File: config.mk
export PLATFORM = asap7
export DESIGN_NAME = bcd_countdown99
export DESIGN_NICKNAME = d
export VERILOG_FILES = /design/src/rtl/bcd_countdown99.sv
export SDC_FILE = /design/constraint.sdc
export NUM_CORES = 1
export LEC_CHECK = 0
export ABC_CLOCK_PERIOD_IN_PS = 210
export BUFFER_PORTS_ARGS = -buffer_cell BUFx2_ASAP7_75t_R
export CAP_MARGIN = 25
export CORE_MARGIN = 1
export CORE_UTILIZATION = 40
export CORNER = TC
export DETAILED_ROUTE_END_ITERATION = 8
export GPL_TIMING_DRIVEN = 0
export PLACE_DENSITY = 0.67
export SLEW_MARGIN = 20
export SYNTH_ARGS = -nofsm -noshare
export SYNTH_HDL_FRONTEND = slang
export SYNTH_SLANG_ARGS = --single-unit
File: constraint.sdc
# times in ps, capacitances in fF
create_clock -name CLK -period 210 [get_ports CLK]
set_input_delay 10.5 -clock CLK [delete_from_list [all_inputs] [get_ports CLK]]
set_output_delay 10.5 -clock CLK [all_outputs]
set_load 0.5 [all_outputs]
File: src/rtl/bcd_countdown99.sv
// Two-digit BCD down-counter (99..00) with clamped parallel load, start/pause and a one-cycle DONE pulse.
// All outputs registered; a decrement lands TICK_DIV cycles after START or after the previous decrement; no backpressure.
module bcd_countdown99 #(
  parameter int TICK_DIV = 1
) (
  input  logic       CLK,
  input  logic       RST,
  input  logic       LOAD,
  input  logic [3:0] LD_HIGH,
  input  logic [3:0] LD_LOW,
  input  logic       START,
  input  logic       PAUSE,
  output logic [3:0] CNT_HIGH,
  output logic [3:0] CNT_LOW,
  output logic       BUSY,
  output logic       DONE
);

  localparam int PW = (TICK_DIV > 1) ? $clog2(TICK_DIV) : 1;
  localparam logic [PW-1:0] TICK_LAST = PW'(TICK_DIV - 1);

  typedef enum logic {IDLE, RUN} state_t;

  state_t        state;
  logic [PW-1:0] presc;

  always_ff @(posedge CLK or posedge RST) begin
    if (RST) begin
      state    <= IDLE;
      presc    <= '0;
      CNT_HIGH <= 4'd0;
      CNT_LOW  <= 4'd0;
      BUSY     <= 1'b0;
      DONE     <= 1'b0;
    end else begin
      DONE <= 1'b0;
      if (LOAD) begin
        CNT_HIGH <= (LD_HIGH > 4'd9) ? 4'd9 : LD_HIGH;
        CNT_LOW  <= (LD_LOW  > 4'd9) ? 4'd9 : LD_LOW;
        state    <= IDLE;
        BUSY     <= 1'b0;
        presc    <= '0;
      end else begin
        case (state)
          IDLE: begin
            if (START) begin
              if (CNT_HIGH == 4'd0 && CNT_LOW == 4'd0) begin
                DONE <= 1'b1;
              end else begin
                state <= RUN;
                BUSY  <= 1'b1;
                presc <= '0;
              end
            end
          end
          RUN: begin
            if (!PAUSE) begin
              if (presc == TICK_LAST) begin
                presc <= '0;
                if (CNT_LOW == 4'd0) begin
                  CNT_LOW  <= 4'd9;
                  CNT_HIGH <= CNT_HIGH - 4'd1;
                end else begin
                  CNT_LOW <= CNT_LOW - 4'd1;
                end
                // 01 -> 00 is the terminal step; RUN never holds 00, so no wrap is possible
                if (CNT_HIGH == 4'd0 && CNT_LOW == 4'd1) begin
                  state <= IDLE;
                  BUSY  <= 1'b0;
                  DONE  <= 1'b1;
                end
              end else begin
                presc <= presc + 1'b1;
              end
            end
          end
          default: state <= IDLE;
        endcase
      end
    end
  end

endmodule
# ---- Word-level counts from Yosys, hierarchy flattened
# Index checks and enable logic that the tools add are counted.
dict set report totals {
  reg_bits 12
  in_bits 13
  output_inout_bits 10
  elab_cells 69
}
dict set report classes {
  addsub 3
  order_cmp 2
  eq_ne 8
  n_mux 39
  bitwise 1
  reduce_logical 10
}
# operator n
set ops {}
lappend ops {{$mux 4} 12}
lappend ops {{$mux 1} 23}
lappend ops {{$ne 3x3->1 const B} 4}
lappend ops {{$gt 4x4->1 const B} 2}
lappend ops {{$logic_not 4->1} 2}
lappend ops {{$pmux 1 s2} 4}
lappend ops {{$sub 4x1->4 const B} 2}
lappend ops {{$reduce_and 3->1} 2}
lappend ops {{$reduce_and 5->1} 1}
lappend ops {{$eq 4x1->1 const B} 1}
lappend ops {{$ne 2x2->1 const B} 2}
lappend ops {{$reduce_and 4->1} 1}
lappend ops {{$reduce_bool 2->1} 2}
lappend ops {{$ne 3x2->1 const B} 1}
lappend ops {{$logic_and 1x1->1} 2}
lappend ops {{$add 1x1->1 const B} 1}
lappend ops {{$not 1->1} 1}

# ---- Depth between registers and ports, before layout
# Gate-level depths: netlist (run 1).
dict set report depth {
  ltp_word 7
  depth_mapped 5
  mapped_depth_nobuf 4
}

# ---- Worst setup path after synthesis (run 1)
# OpenSTA, ideal clock, no wires.
dict set report synth_timing {
  kind {register to register}
  startpoint {register state}
  endpoint {register CNT_HIGH[0]}
  setup_time_ps 18.8
  arrival_ps 194.2
  t_required_ps 191.2
  setup_slack_ps -3.0
  path_stages_with_launch 5
  path_buffers 0
  synth_period_minus_slack_ps 213.0
  cell_sequence {DFFASRHQNx1 -> NOR2x2 -> AND4x2 -> XNOR2x1 -> OA21x2}
}
dict set report synth_via {
  elab_chain_len 2
}
# item line
set synth_lines {}
lappend synth_lines {{start, declared} 24} ;# state_t state;
lappend synth_lines {{start signal, assigned} 29} ;# state <= IDLE;
lappend synth_lines {{start signal, assigned} 40} ;# state <= IDLE;
lappend synth_lines {{start signal, assigned} 50} ;# state <= RUN;
lappend synth_lines {{$reduce_bool 2->1 (no source line)} --}
lappend synth_lines {{$reduce_and 4->1 (no source line)} --}
lappend synth_lines {{end signal, assigned} 38} ;# CNT_HIGH <= (LD_HIGH > 4'd9) ? 4'd9 : LD_HIGH;
lappend synth_lines {{end signal, assigned} 62} ;# CNT_HIGH <= CNT_HIGH - 4'd1;
lappend synth_lines {{end, declared} 13} ;# output logic [3:0] CNT_HIGH,
# No other way between the ends.
# A chain may end at the register's enable or synchronous reset.

# ---- Worst setup path after layout (run 1)
# Same ends and word-level chain as after synthesis.

==> results.json, run 1 <==
{
  "outcome": "finished, final reports clean",
  "post_cts_resized": 0,
  "ys.warnings.count": 1,
  "nets": 136,
  "avgRoutedWirePerCell_um": 1.24,
  "r2r_start": "state",
  "min_from": "LD_LOW[3]",
  "rr_endpoint": "CNT_HIGH[0]",
  "synth.most_common_cell": "INVx1",
  "cp-end-kind": "register",
  "drt-total-wl_um": 199,
  "die_h_um": 7.22,
  "pwr-share-clk_pct": 26.3,
  "cts_tree": "done",
  "synth_common_cells": "INVx1 (15), DFFASRHQNx1 (11), AND3x1 (6), OA21x2 (6)",
  "worst-setup-path-type": "reg -> reg",
  "core_sq_um": 26.6,
  "p_int_w": 0.000103,
  "final_cells": 160,
  "grt_overflow": 0,
  "ys_ff_latch": 11,
  "initial_core_util_pct": 41.0,
  "cp-start-kind": "register",
  "yosysTopAreaCell": "DFFASRHQNx1",
  "combinationalPowerShare_pct": 35.6,
  "clock_latency_ps": 40,
  "first_global_vias": 857,
  "p_sw_w": 0.0000506,
  "cts_root_buf": "BUFx2",
  "slew_violations": 0,
  "syn2layout_area_growth_pct": 37.9,
  "pwr_density_cell_nw_per_um2": 10200,
  "die_area_sq_um": 52.1,
  "synthFlopType": "DFFASRHQNx1",
  "dpl.cell_count": 148,
  "cts-buffers-inserted": 3,
  "critPathRequiredTime_ps": 234,
  "ios": 23,
  "grt_max_degree": 12,
  "p_sw_share_pct": 32.9,
  "grtUsageTotal_pct": 5.14,
  "worst-r2r-setup-slack_ps": 3,
  "max_cap_viol_count": 0,
  "rsz0062_at_grt": "yes",
  "dp_hpwl_um": 161,
  "synth_cell_types": 27,
  "yosysSeqAreaShare_pct": 38.3,
  "gp_congestion": 0.474,
  "rows": 19,
  "syn_area_per_cell_sq_um": 0.140,
  "die_w_um": 7.22,
  "whs_path_depth": 3,
  "cts_buffer_depth": 2,
  "hold_end": "CNT_LOW[3]",
  "synth-async-reset-ratio_pct": 100,
  "final-hold-violation-count": 0,
  "clock.fmax_ghz": 4.82,
  "viasPerCell": 4.99,
  "period_minus_slack_ps": 207,
  "power_frac_seq_pct": 38.1,
  "clkTransAtPathRegs_ps": 22,
  "total_power_w": 0.000154,
  "drive_gt1_share_pct": 46.7,
  "crit_arrival_ps": 231,
  "worstHoldPathType": "in -> reg",
  "fin_skew_ps": 2.43,
  "drtAntennaViolNets": 0,
  "yosys.area.top_type_share_pct": 38.3,
  "clock_sinks": 11,
  "min_period_over_period_pct": 98.8,
  "synth_cells": 78,
  "grt_pass1_wl_um": 335,
  "syn_area_sq_um": 10.9,
  "fillers": 155,
  "tightest_slew_ps": 94.0,
  "htree_levels": 1,
  "diodes": 0,
  "drc": 0,
  "drt_iter0_markers": 13,
  "synth_area_leaders": "DFFASRHQNx1 (38%), INVx1 (6.0%), OA21x2 (5.6%)",
  "setup_viol": 0,
  "first_pass_iters": 2,
  "ir_worst_vdd_v": 0.00430,
  "routed-via-count": 798,
  "portBuffers": 22,
  "static-leakage-power_nw": 10.4,
  "worstPathMaxFanout": 7,
  "slew_headroom_pct": 70.6,
  "reg2regPathDepth": 4
}
-- stage by stage --
step	setup TNS (ps)	util, %	cell area [sq um]	setup slack, ps	hold slack, ps
after floorplan	-3.76	-	11.3	-2.96	12.1
after global placement	-31.7	52.8	14.0	-8.78	35.0
after detailed placement	-41.9	52.8	14.0	-10.0	35.5
after CTS	0	56.5	15.0	2.25	0.0672
after global routing	-2.69	56.5	15.0	-2.69	0.0595
final	0	56.5	15.0	2.56	0.208
-- state kept, by name, indices dropped and copies added (netlist names) --
name	cells
CNT_HIGH	4
CNT_LOW	4
BUSY	1
DONE	1
state	1
-- power groups by stage --
| stage | Combinational, W | Sequential (W) | Clock (W) |
|---|---|---|---|
| 2_1_floorplan | 0.0000335 | 0.0000615 | 0 |
| 3_3_place_gp | 0.0000463 | 0.0000622 | 0 |
| 3_5_place_dp | 0.0000468 | 0.0000624 | 0 |
| 4_1_cts | 0.0000553 | 0.0000587 | 0.0000408 |
| 5_1_grt | 0.0000576 | 0.0000590 | 0.0000432 |
| 6_report | 0.0000547 | 0.0000586 | 0.0000404 |
-- cell type report --
type / instances / area [sq um] / area share (%)
buffer: 3 / 0.394 / 2.62
clock buffer: 4 / 0.292 / 1.94
inverter: 15 / 0.656 / 4.37
multi-input combinational: 48 / 5.63 / 37.5
sequential: 11 / 4.17 / 27.8
tap: 38 / 1.11 / 7.38
tie: 11 / 0.481 / 3.20
timing repair buffer: 30 / 2.29 / 15.2
-- cells by family (layout without fill, tap and decap cells) --
logic type	Yosys count	count (layout)	synth area share (%)
AO/OA/AOI/OAI	19	19	19.5
buffers and inverters	18	52	9.64
other	1	11	0.402
flip-flops	11	11	38.3
AND/OR/NAND/NOR	26	26	27.4
XOR/XNOR	3	3	4.69
-- critical path, stage by stage, from the launching register on --
cell and delay [ps]:
DFFASRHQNx1 72, NOR2x2 26, AND4x2 47, XNOR2x1 24, OA21x2 22
-- worst max-delay path by stage --
stage          start     endpoint  slack [ps]
6_report       state  CNT_HIGH[0]           3
5_1_grt        state  CNT_HIGH[0]          -3
4_1_cts        state  CNT_HIGH[0]           2
3_5_place_dp   state  CNT_HIGH[0]         -10
3_3_place_gp   state  CNT_HIGH[0]          -9
2_1_floorplan  state  CNT_HIGH[0]          -3
-- cells in the final DEF (no fill, tap or decap) --
master / n
BUFx2: 27
AND2x2: 3
BUFx3: 7
INVx1: 15
AO21x1: 4
OA21x2: 6
AO21x2: 2
XNOR2x1: 2
NAND2x1: 2
TIEHIx1: 11
AOI21x1: 3
AND4x2: 1
AND2x4: 1
OR3x1: 4
OAI22x1: 1
AND4x1: 2
NOR3x1: 1
AOI22x1: 1
NOR2x1: 1
OA211x2: 1
BUFx4: 1
AND3x1: 6
NOR2x2: 2
DFFASRHQNx1: 11
AOI221x1: 1
OR2x2: 1
AND5x2: 2
XNOR2x2: 1
BUFx6f: 2
-- per-layer routing --
metal  vias to the layer above  track usage (%)  wire, um
M7                           -                0         0
M6                           0                0         0
M5                           0             3.10        13
M4                          11             1.80        15
M3                          29             10.6        98
M2                         424             9.75        73
M1                         334                -         -
-- timing repair --
item                                   in CTS  in global routing
setup endpoints to repair                   8                  1
endpoints found under the hold margin      11                  0
pin swaps                                   1                  0
hold buffers                                1                  0
setup buffers                               7                  0
(Power assumes the default switching activity.)
==> run 2, diff against run 1 <==
--- a/config.mk
+++ b/config.mk
@@ -5,7 +5,7 @@
 export SDC_FILE = /design/constraint.sdc
 export NUM_CORES = 1
 export LEC_CHECK = 0
-export ABC_CLOCK_PERIOD_IN_PS = 210
+export ABC_CLOCK_PERIOD_IN_PS = 240
 export BUFFER_PORTS_ARGS = -buffer_cell BUFx2_ASAP7_75t_R
 export CAP_MARGIN = 25
 export CORE_MARGIN = 1
@@ -13,7 +13,6 @@
 export CORNER = TC
 export DETAILED_ROUTE_END_ITERATION = 8
 export GPL_TIMING_DRIVEN = 0
-export PLACE_DENSITY = 0.67
 export SLEW_MARGIN = 20
 export SYNTH_ARGS = -nofsm -noshare
 export SYNTH_HDL_FRONTEND = slang
==> constraint.sdc (replaced) <==
# times in ps, capacitances in fF
create_clock -name CLK -period 240 [get_ports CLK]
set_input_delay 12 -clock CLK [delete_from_list [all_inputs] [get_ports CLK]]
set_output_delay 12 -clock CLK [all_outputs]
set_load 0.5 [all_outputs]
==> results.json, run 2 (same netlist as run 1, synthesis figures left out) <==
{
  "setup_tns_ps": 0,
  "slew_headroom_pct": 71.5,
  "syn2layout_area_growth_pct": 32.3,
  "clock.fmax_ghz": 4.44,
  "portBuffers": 22,
  "p_sw_w": 0.0000433,
  "worst-setup-path-type": "reg -> reg",
  "busiest_layer": "M3",
  "drt-total-wl_um": 194,
  "htree_levels": 1,
  "die_w_um": 7.22,
  "combinationalPowerShare_pct": 31.6,
  "grt_util_m4_pct": 1.97,
  "diodes": 0,
  "clock_latency_ps": 40,
  "cts-buffers-inserted": 3,
  "gp_congestion": 0.479,
  "rsz0062_at_grt": "no",
  "core_sq_um": 26.6,
  "top_regs": "CNT_HIGH x4, CNT_LOW x4",
  "setup_viol": 0,
  "multi_input_area_sq_um": 5.63,
  "clkTransAtPathRegs_ps": 21,
  "final_common_cell": "BUFx2",
  "grtUsageTotal_pct": 5.14,
  "cts_buffer_depth": 2,
  "wl_m2_um": 68,
  "rows": 19,
  "fin_skew_ps": 2.51,
  "initial_core_util_pct": 41.0,
  "die_h_um": 7.22,
  "drc": 0,
  "max_stage_delay_ps": 82,
  "post-place-ws_ps": 19.0,
  "grt_overflow": 0,
  "fillers": 159,
  "layout_common_cells": "BUFx2 (27), INVx1 (15), DFFASRHQNx1 (11), TIEHIx1 (11)",
  "cts_tree": "done",
  "worstPathMaxFanout": 7,
  "routed-via-count": 811,
  "ir_worst_vdd_v": 0.00365,
  "crit_buf_inv": 0,
  "grt_util_m2_pct": 9.37,
  "seq_area_sq_um": 4.17,
  "clock_sinks": 11,
  "nets": 129,
  "first_pass_iters": 2,
  "critPathSlowestCell": "DFFASRHQNx1",
  "grt_use_m3_pct": 10.4,
  "period_minus_slack_ps": 225,
  "fin_util_pct": 54.2,
  "wl_m3_um": 96,
  "grt_pass1_wl_um": 332,
  "total_power_w": 0.000129,
  "drtAntennaViolNets": 0,
  "worstHoldPathType": "in -> reg",
  "cp-start-kind": "register",
  "pwr_density_cell_nw_per_um2": 8990,
  "grt_max_degree": 12,
  "first_global_vias": 839,
  "path_cells": "NOR2x2 > AND4x2 > XNOR2x1 > OA21x2",
  "cts_root_buf": "BUFx2",
  "outcome": "finished, final reports clean",
  "static-leakage-power_nw": 9.62,
  "route.m4.wl_um": 16,
  "cp-end-kind": "register",
  "pwr-share-clk_pct": 27.2,
  "min_period_over_period_pct": 93.8,
  "slew_violations": 0,
  "p_sw_share_pct": 33.4,
  "crit_arrival_ps": 249,
  "final-hold-violation-count": 0,
  "critPathRequiredTime_ps": 264,
  "cts_setup_buffers": 0,
  "drive_gt1_share_pct": 43.5,
  "max_cap_viol_count": 0,
  "drt_iter0_markers": 1,
  "power_frac_seq_pct": 41.2,
  "critical_path.top_delay_family": "flip-flops",
  "viasPerCell": 5.30,
  "layout_setup_ws_ps": 14.9,
  "tightest_slew_ps": 91.2,
  "die_area_sq_um": 52.1,
  "dp_hpwl_um": 158,
  "p_int_w": 0.0000862,
  "ios": 23,
  "avgRoutedWirePerCell_um": 1.27
}
## run 2: worst paths after layout
kind / start / end / slack [ps] / depth (start not counted)
max: state / CNT_HIGH[0] / 15 / 4
min: LD_LOW[3] / CNT_LOW[3] / 2 / 3
max reg2reg: state / CNT_HIGH[0] / 15 / 4
min reg2reg: BUSY / BUSY / 58 / 1
max in group asynchronous: RST / CNT_HIGH[0] / 212 / 3
min in group asynchronous: RST / CNT_HIGH[3] / 5 / 3
## run 2: repair_timing
action,CTS,global route
hold buffers,1,0
gates resized for setup,0,0
hold endpoints to repair,11,0
## run 2: per-stage QoR
step | area [sq um] | hold slack [ps] | std cells
after detailed placement | 14.0 | 36.7 | 148
after CTS | 14.4 | 1.18 | 153
after floorplan | 11.3 | 13.6 | 88
final | 14.4 | 2.39 | 153
after global placement | 14.0 | 36.6 | 148
after global routing | 14.4 | 3.38 | 153
## run 2: layer usage
metal  part of all wire (%)  up-vias
M1                        -      321
M5                      6.7        0
M6                        0        0
M2                       35      440
M7                        0        -
M3                       49       36
M4                      8.2       14
## run 2: final cells by class
cell class              count  share of cell area [%]
clock buffers               4                    2.02
flip-flops and latches     11                    28.9
plain buffers               3                    2.73
tie cells                  11                    3.34
inverters                  15                    4.55
multi-input cells          48                    39.1
repair buffers             23                    11.6
well taps                  38                    7.69
## run 2: power by group through the flow
stage / sequential (W) / clock, W / combinational (W)
3_5_place_dp: 0.0000546 / 0 / 0.0000409
3_3_place_gp: 0.0000544 / 0 / 0.0000406
4_1_cts: 0.0000534 / 0.0000361 / 0.0000413
5_1_grt: 0.0000538 / 0.0000377 / 0.0000432
2_1_floorplan: 0.0000538 / 0 / 0.0000293
6_report: 0.0000533 / 0.0000352 / 0.0000410
## run 2: tightest hold or removal path: stages
cell      delay, ps
BUFx2            16
INVx1            12
AOI221x1         17
==> run 3, diff against run 2 <==
==> constraint.sdc (replaced) <==
# times in ps, capacitances in fF
create_clock -name CLK -period 240 [get_ports CLK]
set_input_delay 48 -clock CLK [delete_from_list [all_inputs] [get_ports CLK]]
set_output_delay 48 -clock CLK [all_outputs]
set_load 0.5 [all_outputs]
==> results.json, run 3 (same netlist as run 1, synthesis figures left out) <==
{
  "critical_path.top_delay_family": "flip-flops",
  "cts_root_buf": "BUFx2",
  "pwr_density_cell_nw_per_um2": 9010,
  "min_period_over_period_pct": 93.7,
  "fillers": 161,
  "outcome": "finished, final reports clean",
  "drc": 0,
  "multi_input_area_sq_um": 5.63,
  "top_regs": "CNT_HIGH x4, CNT_LOW x4",
  "clock.fmax_ghz": 4.45,
  "drive_gt1_share_pct": 43.0,
  "grt_pass1_wl_um": 331,
  "whs_ps": 23.9,
  "die_area_sq_um": 52.1,
  "cp-end-kind": "register",
  "slew_headroom_pct": 71.5,
  "cts_buffer_depth": 2,
  "diodes": 0,
  "crit_arrival_ps": 249,
  "rows": 19,
  "worstPathMaxFanout": 7,
  "rsz0062_at_grt": "no",
  "first_pass_iters": 2,
  "final-hold-violation-count": 0,
  "slew_violations": 0,
  "setup_tns_ps": 0,
  "critPathRequiredTime_ps": 264,
  "drtAntennaViolNets": 0,
  "grtUsageTotal_pct": 5.14,
  "static-leakage-power_nw": 9.55,
  "cts_tree": "done",
  "seq_area_sq_um": 4.17,
  "initial_core_util_pct": 41.0,
  "path_cells": "NOR2x2 > AND4x2 > XNOR2x1 > OA21x2",
  "syn2layout_area_growth_pct": 31.6,
  "ios": 23,
  "clock_latency_ps": 40,
  "max_cap_viol_count": 0,
  "clkTransAtPathRegs_ps": 21,
  "setup_viol": 0,
  "htree_levels": 1,
  "worst-setup-path-type": "reg -> reg",
  "crit_buf_inv": 0,
  "die_w_um": 7.22,
  "portBuffers": 22,
  "cts-buffers-inserted": 3,
  "fin_skew_ps": 2.40,
  "drt_iter0_markers": 1,
  "clock_sinks": 11,
  "post_cts_resized": 0,
  "core_sq_um": 26.6,
  "viasPerCell": 5.22,
  "routed-via-count": 794,
  "tightest_slew_ps": 91.2,
  "avgRoutedWirePerCell_um": 1.27,
  "cts_hold_buf": 0,
  "layout_common_cells": "BUFx2 (26), INVx1 (15), DFFASRHQNx1 (11), TIEHIx1 (11)",
  "critPathSlowestCell": "DFFASRHQNx1",
  "nets": 128,
  "gp_congestion": 0.479,
  "period_minus_slack_ps": 225,
  "worstHoldPathType": "in -> async",
  "drt-total-wl_um": 193,
  "dp_hpwl_um": 158,
  "cp-start-kind": "register",
  "die_h_um": 7.22,
  "cts_setup_buffers": 0,
  "grt_max_degree": 12,
  "ir_worst_vdd_v": 0.00364,
  "final_common_cell": "BUFx2",
  "max_stage_delay_ps": 82,
  "grt_overflow": 0,
  "first_global_vias": 833
}
-- run 3: cell types whose count changed in the layout (fill, tap and decap cells not counted), sizes merged --
| cell | previous run | this run |
|---|---|---|
| BUF | 30 | 29 |
-- run 3: final timing paths --
path,from,endpoint,slack (ps),cells after the start
min in group CLK,LD_LOW[3],CNT_LOW[3],38,3
min,RST,CNT_HIGH[3],24,2
max in group asynchronous,RST,CNT_HIGH[0],194,2
min reg2reg,BUSY,BUSY,58,1
max,state,CNT_HIGH[0],15,4
max reg2reg,state,CNT_HIGH[0],15,4
-- run 3: per-layer routing --
metal | share of wire [%] | up-vias | wire length (um) | global-route usage [%]
M2 | 35 | 427 | 68 | 9.44
M6 | 0 | 0 | 0 | 0
M1 | - | 319 | - | -
M4 | 8.3 | 14 | 16 | 1.89
M7 | 0 | - | 0 | 0
M3 | 49 | 34 | 94 | 10.4
M5 | 6.7 | 0 | 13 | 3.60
-- run 3: report_power, final --
part | internal, W | leakage (nW) | switching (W)
Clock | 0.0000169 | 0.273 | 0.0000182
Combinational | 0.0000219 | 7.39 | 0.0000187
Sequential | 0.0000472 | 1.89 | 0.00000613
-- run 3: stage by stage --
step | area, sq um | std cells | power (W) | utilization, % | setup slack, ps
3_5_place_dp | 14.0 | 148 | 0.0000955 | 52.8 | 19.0
3_3_place_gp | 14.0 | 148 | 0.0000950 | 52.8 | 20.4
6_report | 14.3 | 152 | 0.000129 | 53.9 | 15.2
2_1_floorplan | 11.3 | 88 | 0.0000831 | - | 27.0
4_1_cts | 14.3 | 152 | 0.000131 | 53.9 | 15.0
5_1_grt | 14.3 | 152 | 0.000134 | 53.9 | 9.31
-- run 3: cell type report --
cell class / instances / area share (%)
plain buffers: 3 / 2.75
clock buffers: 4 / 2.03
inverters: 15 / 4.58
multi-input cells: 48 / 39.3
flip-flops and latches: 11 / 29.1
well taps: 38 / 7.73
tie cells: 11 / 3.36
repair buffers: 22 / 11.2
-- run 3: worst reg2reg max path: stages (launching register included) --
cell	delay, ps
DFFASRHQNx1	82
NOR2x2	29
AND4x2	49
XNOR2x1	24
OA21x2	25
